<file path="config.mk">
export PLATFORM = asap7
export DESIGN_NAME = retire_trace_capture
export DESIGN_NICKNAME = d
export VERILOG_FILES = /design/src/rtl/trace_pkg.sv /design/src/rtl/trace_fifo.sv /design/src/rtl/retire_trace_capture.sv
export SDC_FILE = /design/constraint.sdc
export NUM_CORES = 2
export LEC_CHECK = 0
export ABC_AREA = 1
export BUFFER_PORTS_ARGS = -buffer_cell BUFx4_ASAP7_75t_R
export CORE_AREA = 1 1 71.4 71.6
export CORNER = WC
export CTS_BUF_LIST = BUFx4_ASAP7_75t_R BUFx8_ASAP7_75t_R
export DETAILED_ROUTE_END_ITERATION = 8
export DIE_AREA = 0 0 72.4 72.6
export PLACE_DENSITY = 0.81
export SLEW_MARGIN = 20
export SYNTH_ARGS = -nofsm -noshare
export SYNTH_HDL_FRONTEND = slang
export SYNTH_SLANG_ARGS = --single-unit
</file>
<file path="constraint.sdc">
# times in ps, capacitances in fF
create_clock -name clk -period 1840 [get_ports clk]
set_input_delay 368 -clock clk [delete_from_list [all_inputs] [get_ports clk]]
set_output_delay 368 -clock clk [all_outputs]
set_load 0.5 [all_outputs]
</file>
<file path="src/rtl/trace_pkg.sv">
// Shared types for the retire trace capture block: record kinds, the trace
// record layout, and the kind classification helper.
package trace_pkg;

  localparam int TRACE_DEPTH = 16;
  localparam int TRACE_CNT_W = 32;

  typedef enum logic [2:0] {
    NOP       = 3'd0,
    ALU       = 3'd1,
    LOAD      = 3'd2,
    STORE     = 3'd3,
    STORE_REG = 3'd4
  } kind_t;

  typedef struct packed {
    logic [TRACE_CNT_W-1:0] inum;
    logic [TRACE_CNT_W-1:0] cycle;
    logic [31:0]            pc;
    logic [31:0]            instr;
    kind_t                  kind;
    logic [4:0]             rd;
    logic [31:0]            wdata;
    logic [31:0]            addr;
    logic [31:0]            mdata;
  } entry_t;

  // A read without a register write has no architectural effect to trace.
  function automatic kind_t classify(input logic reg_write, input logic mem_read,
                                     input logic mem_write);
    if (reg_write && mem_write)     return STORE_REG;
    else if (reg_write && mem_read) return LOAD;
    else if (reg_write)             return ALU;
    else if (mem_write)             return STORE;
    else                            return NOP;
  endfunction

endpackage

</file>
<file path="src/rtl/trace_fifo.sv">
// Synchronous first-word-fall-through FIFO of trace records with occupancy
// output; storage is not reset, the head is masked to zero while empty.
module trace_fifo
  import trace_pkg::*;
#(
  parameter int DEPTH = TRACE_DEPTH,
  localparam int LW   = $clog2(DEPTH) + 1
) (
  input  logic          clk,
  input  logic          rst_n,
  input  logic          clr,
  input  logic          push,
  input  entry_t        push_data,
  input  logic          pop,
  output entry_t        head,
  output logic          valid,
  output logic          full,
  output logic [LW-1:0] level
);

  localparam int AW = $clog2(DEPTH);

  entry_t        mem [DEPTH];
  logic [AW-1:0] wptr;
  logic [AW-1:0] rptr;
  logic [LW-1:0] count;
  logic          do_push;
  logic          do_pop;

  assign valid   = (count != '0);
  assign full    = (count == LW'(DEPTH));
  assign do_pop  = pop && valid && !clr;
  assign do_push = push && !clr && (!full || do_pop);

  always_ff @(posedge clk or negedge rst_n) begin
    if (!rst_n) begin
      wptr  <= '0;
      rptr  <= '0;
      count <= '0;
    end else if (clr) begin
      wptr  <= '0;
      rptr  <= '0;
      count <= '0;
    end else begin
      if (do_push) wptr <= wptr + AW'(1);
      if (do_pop)  rptr <= rptr + AW'(1);
      case ({do_push, do_pop})
        2'b10:   count <= count + LW'(1);
        2'b01:   count <= count - LW'(1);
        default: count <= count;
      endcase
    end
  end

  always_ff @(posedge clk) begin
    if (do_push) mem[wptr] <= push_data;
  end

  assign head  = valid ? mem[rptr] : '0;
  assign level = count;

endmodule

</file>
<file path="src/rtl/retire_trace_capture.sv">
// Captures one record per retired instruction into a FWFT trace FIFO, with
// free-running cycle/instruction stamps and sticky overflow / drop counting.
module retire_trace_capture
  import trace_pkg::*;
#(
  parameter int DEPTH = TRACE_DEPTH,
  parameter int CNT_W = TRACE_CNT_W
) (
  input  logic                   clk,
  input  logic                   rst_n,
  input  logic                   trace_en,
  input  logic                   clr,
  input  logic                   retire_valid,
  input  logic [31:0]            pc,
  input  logic [31:0]            instr,
  input  logic                   reg_write,
  input  logic [4:0]             rd,
  input  logic [31:0]            wdata,
  input  logic                   mem_read,
  input  logic                   mem_write,
  input  logic [31:0]            mem_addr,
  input  logic [31:0]            mem_wdata,
  output logic                   trc_valid,
  input  logic                   trc_ready,
  output entry_t                 trc_entry,
  output logic [$clog2(DEPTH):0] level,
  output logic                   overflow,
  output logic [15:0]            drop_cnt
);

  logic [CNT_W-1:0] cycle_q;
  logic [CNT_W-1:0] inum_q;
  entry_t           rec_p0;
  kind_t            kind_p0;
  logic             push_p0;
  logic             full;
  logic             drop_p0;

  assign kind_p0 = classify(reg_write, mem_read, mem_write);
  assign push_p0 = retire_valid && trace_en && !clr;
  // A full FIFO still accepts the record when the head leaves this same cycle.
  assign drop_p0 = push_p0 && full && !(trc_valid && trc_ready);

  always_comb begin
    rec_p0       = '0;
    rec_p0.inum  = TRACE_CNT_W'(inum_q);
    rec_p0.cycle = TRACE_CNT_W'(cycle_q);
    rec_p0.pc    = pc;
    rec_p0.instr = instr;
    rec_p0.kind  = kind_p0;
    if (kind_p0 == ALU || kind_p0 == LOAD || kind_p0 == STORE_REG) begin
      rec_p0.rd    = rd;
      rec_p0.wdata = wdata;
    end
    if (kind_p0 == LOAD || kind_p0 == STORE || kind_p0 == STORE_REG) begin
      rec_p0.addr = mem_addr;
    end
    if (kind_p0 == STORE || kind_p0 == STORE_REG) begin
      rec_p0.mdata = mem_wdata;
    end
  end

  // ---- capture stage: stamps, flags and FIFO write happen on this edge ----
  always_ff @(posedge clk or negedge rst_n) begin
    if (!rst_n) begin
      cycle_q  <= '0;
      inum_q   <= '0;
      overflow <= 1'b0;
      drop_cnt <= '0;
    end else begin
      cycle_q <= cycle_q + CNT_W'(1);
      if (retire_valid) inum_q <= inum_q + CNT_W'(1);
      if (clr) begin
        overflow <= 1'b0;
        drop_cnt <= '0;
      end else if (drop_p0) begin
        overflow <= 1'b1;
        if (drop_cnt != 16'hFFFF) drop_cnt <= drop_cnt + 16'd1;
      end
    end
  end

  trace_fifo #(.DEPTH(DEPTH)) u_fifo (
    .clk      (clk),
    .rst_n    (rst_n),
    .clr      (clr),
    .push     (push_p0),
    .push_data(rec_p0),
    .pop      (trc_ready),
    .head     (trc_entry),
    .valid    (trc_valid),
    .full     (full),
    .level    (level)
  );

endmodule

</file>
==> results_dict.tcl <==
set metrics [dict create \
    outcome "complete, no violations" \
    ys_top_cells_by_count "3712 x DFFHQNx1, 2319 x OA21x2, 2201 x NOR2x1, 2071 x AO21x1, 1855 x NAND2x1" \
    netlist_area_um2 2564 \
    coreArea_um2 4958 \
    path_delay_family "buffers and inverters" \
    p_seq_frac 0.406 \
    avgSynthCellArea_um2 0.1315 \
    ir_worst_vdd_mv 1.512 \
    wl_mm 56.91 \
    cts_root_buf "BUFx8" \
    worstReg2RegStart "u_fifo.level[3]" \
    synth_flop_cell "DFFHQNx1" \
    postSynthCellCount 19500 \
    async_flop_share 0.02470 \
    powerDensity_nw_per_um2 2021 \
    setup_tns_ps 0 \
    cts_tree "done" \
    num_vias 171700 \
    hold_depth 1 \
    rsz0062_at_grt "no" \
    yosys_warnings 1 \
    htreeDepth 5 \
    rr_worst_depth 10 \
    p_comb_frac 0.281 \
    start_util 0.5171 \
    worst-setup-path-type "flip-flop to primary output" \
    worst_pin_slew_ps 277.5 \
    worst_ep_required_time_ps 1472 \
    cts.sinks 3806 \
    syn2layout_area_growth_pct 3.518 \
    die_y_um 72.60 \
    final_cells 20260 \
    clkPwrFrac 0.314 \
    drc_errors 0 \
    die-area_um2 5256 \
    start_kind "flip-flop" \
    clk_pin_slew_ps 23 \
    worstPathMaxFanout 88 \
    arrival_ps 1178 \
    post_drt_wl_per_cell_um 2.809 \
    grt_overflow 0 \
    yosysTopAreaCellShare 0.4222 \
    worstPathCellList "BUFx5, BUFx5, BUFx5, BUFx6f, BUFx6f, OA21x2, OA21x2, OA21x2, OAI21x1, AOI21x1, BUFx4" \
    dp.cells 19420 \
    p_leak_nw 35320 \
    layout-drive-gt1-share 0.2370 \
    synthTopCellsByArea "DFFHQNx1 42%, OA21x2 9.2%, NOR2x1 7.5%, AO21x1 7.1%, AOI21x1 6.5%" \
    p_sw_frac 0.2795 \
    setup_violations 0 \
    vias_per_cell 8.476 \
    yosysMostFrequentCell "DFFHQNx1" \
    n_antenna_cell 0 \
    fp-row-count 261 \
    grt_max_degree 89 \
    setup_slack_ps 293.9 \
    ctsHoldBuffers 0 \
    routabilityCongestion 0.5641 \
    min-delay-start "u_fifo.mem[9][148]" \
    critical_path_depth 11 \
    cts_resized 0 \
    io_buffers 428 \
    max_freq_mhz 646.8 \
    dp_slack_ps 526.6 \
    hold_viol_final 0 \
    finalCritPeriodShare 0.8403 \
    finalClockSkew_ps 17.45 \
    finalNetCount 19290 \
    critPathCaptureType "primary output" \
    cts_buffer_depth 4 \
    slowest_stage "BUFx5" \
    ys_seq_area_frac 0.4361 \
    cap_violations 0 \
    ios 429 \
    ant_nets 0 \
    hp-class "flip-flop to flip-flop" \
    p_sw_w 0.001499 \
    clkLatencyLatePin_ps 207 \
    die_w_um 72.40 \
    worstSetupStartpoint "u_fifo.rptr[0]" \
    cts_buffers 451 \
    crit_buf_inv 6 \
    grt.total_usage 0.1255 \
    ys_seq_elements 3806 \
    max_stage_delay_ps 131 \
    cts_setup_buffers 0 \
    min_period_ps 1546 \
    drtIter0Drc 3792 \
    p_int_w 0.003830 \
    slew_violations 0 \
    relSlewSlack 0.1327 \
    synth_cell_types 38 \
    grt_pass1_wl_mm 85.62 \
    grt_pass1_vias 152600 \
    yosys.area.top_type "DFFHQNx1" \
    dp_hpwl_mm 34.22 \
    firstDrtPassIters 5 \
]
registers in the layout (all words and copies together) (netlist names):
name,flops
overflow,1
u_fifo.wptr,4
inum_q,32
cycle_q,32
u_fifo.mem,3712
u_fifo.rptr,4
u_fifo.level,5
drop_cnt,16
cell families after synthesis:
family,Yosys count,share of synthesized area
AOI/OAI and AO/OA,7706,0.3200
DFF,3806,0.4361
buffers and inverters,3588,0.09140
adders and majority gates,2,0.0001592
and+or+nand+nor,4341,0.1488
other,1,0.00001706
xor gates and xnor gates,57,0.003565
metrics by stage:
step	utilization	hold WS [ps]	instance area (um2)	power, W
floorplan	-	74.21	2568	0.003366
global placement	0.5081	75.87	2519	0.003729
detailed placement	0.5081	76.81	2519	0.003735
CTS	0.5341	77.15	2648	0.005365
global route	0.5353	77.69	2654	0.005509
finish	0.5353	76.11	2654	0.005365
layout make-up:
cell class / instances / area, um2
sequential: 3806 / 1118
tap: 785 / 22.89
timing repair buffer: 809 / 87.17
tie: 94 / 4.112
multi-input combinational: 12110 / 1212
clock inverter: 60 / 9.244
fill: 23180 / 2304
inverter: 1844 / 81.05
clock buffer: 757 / 119.8
power groups by stage:
stage / Clock, W / Sequential [W] / Combinational [W]
2_1_floorplan: 0 / 0.00222 / 0.00114
3_3_place_gp: 0 / 0.00223 / 0.00149
3_5_place_dp: 0 / 0.00224 / 0.00150
4_1_cts: 0.00169 / 0.00218 / 0.00150
5_1_grt: 0.00175 / 0.00218 / 0.00157
6_report: 0.00168 / 0.00218 / 0.00151
per-layer routing:
layer | GRT usage | up-vias | wire [um]
M1 | - | 63800 | -
M2 | 0.3018 | 95080 | 19810
M3 | 0.2627 | 11640 | 27990
M4 | 0.02689 | 1216 | 7855
M5 | 0.01806 | 4 | 1244
M6 | 0 | 2 | 2
M7 | 0 | - | 0
cell usage in the layout, fill, tap and decap left out, types with 8 or more instances in the layout:
master / count
AND2x2: 130
AND3x1: 27
AO21x1: 2071
AO21x2: 85
AO221x1: 572
AOI21x1: 1427
BUFx16f: 11
BUFx2: 80
BUFx3: 75
BUFx4: 601
BUFx5: 156
BUFx6f: 52
BUFx8: 583
DFFASRHQNx1: 94
DFFHQNx1: 3712
INVx1: 1829
INVx2: 29
INVx3: 10
INVx4: 12
NAND2x1: 1855
NAND3x1: 11
NOR2x1: 2199
OA211x2: 362
OA21x2: 2319
OAI21x1: 860
OR3x1: 83
OR4x2: 8
TIEHIx1: 94
XOR2x2: 55
path summary, 6_finish.rpt:
kind | endpoint | slack, ps
setup / recovery | trc_entry[121] | 294
hold / removal | u_fifo.mem[9][148] | 76
setup reg to reg | u_fifo.mem[14][60] | 892
hold reg to reg | u_fifo.mem[9][148] | 76
max in group asynchronous | cycle_q[4] | 1445
min in group asynchronous | drop_cnt[1] | 182
Power figures use the tool's default switching activity.
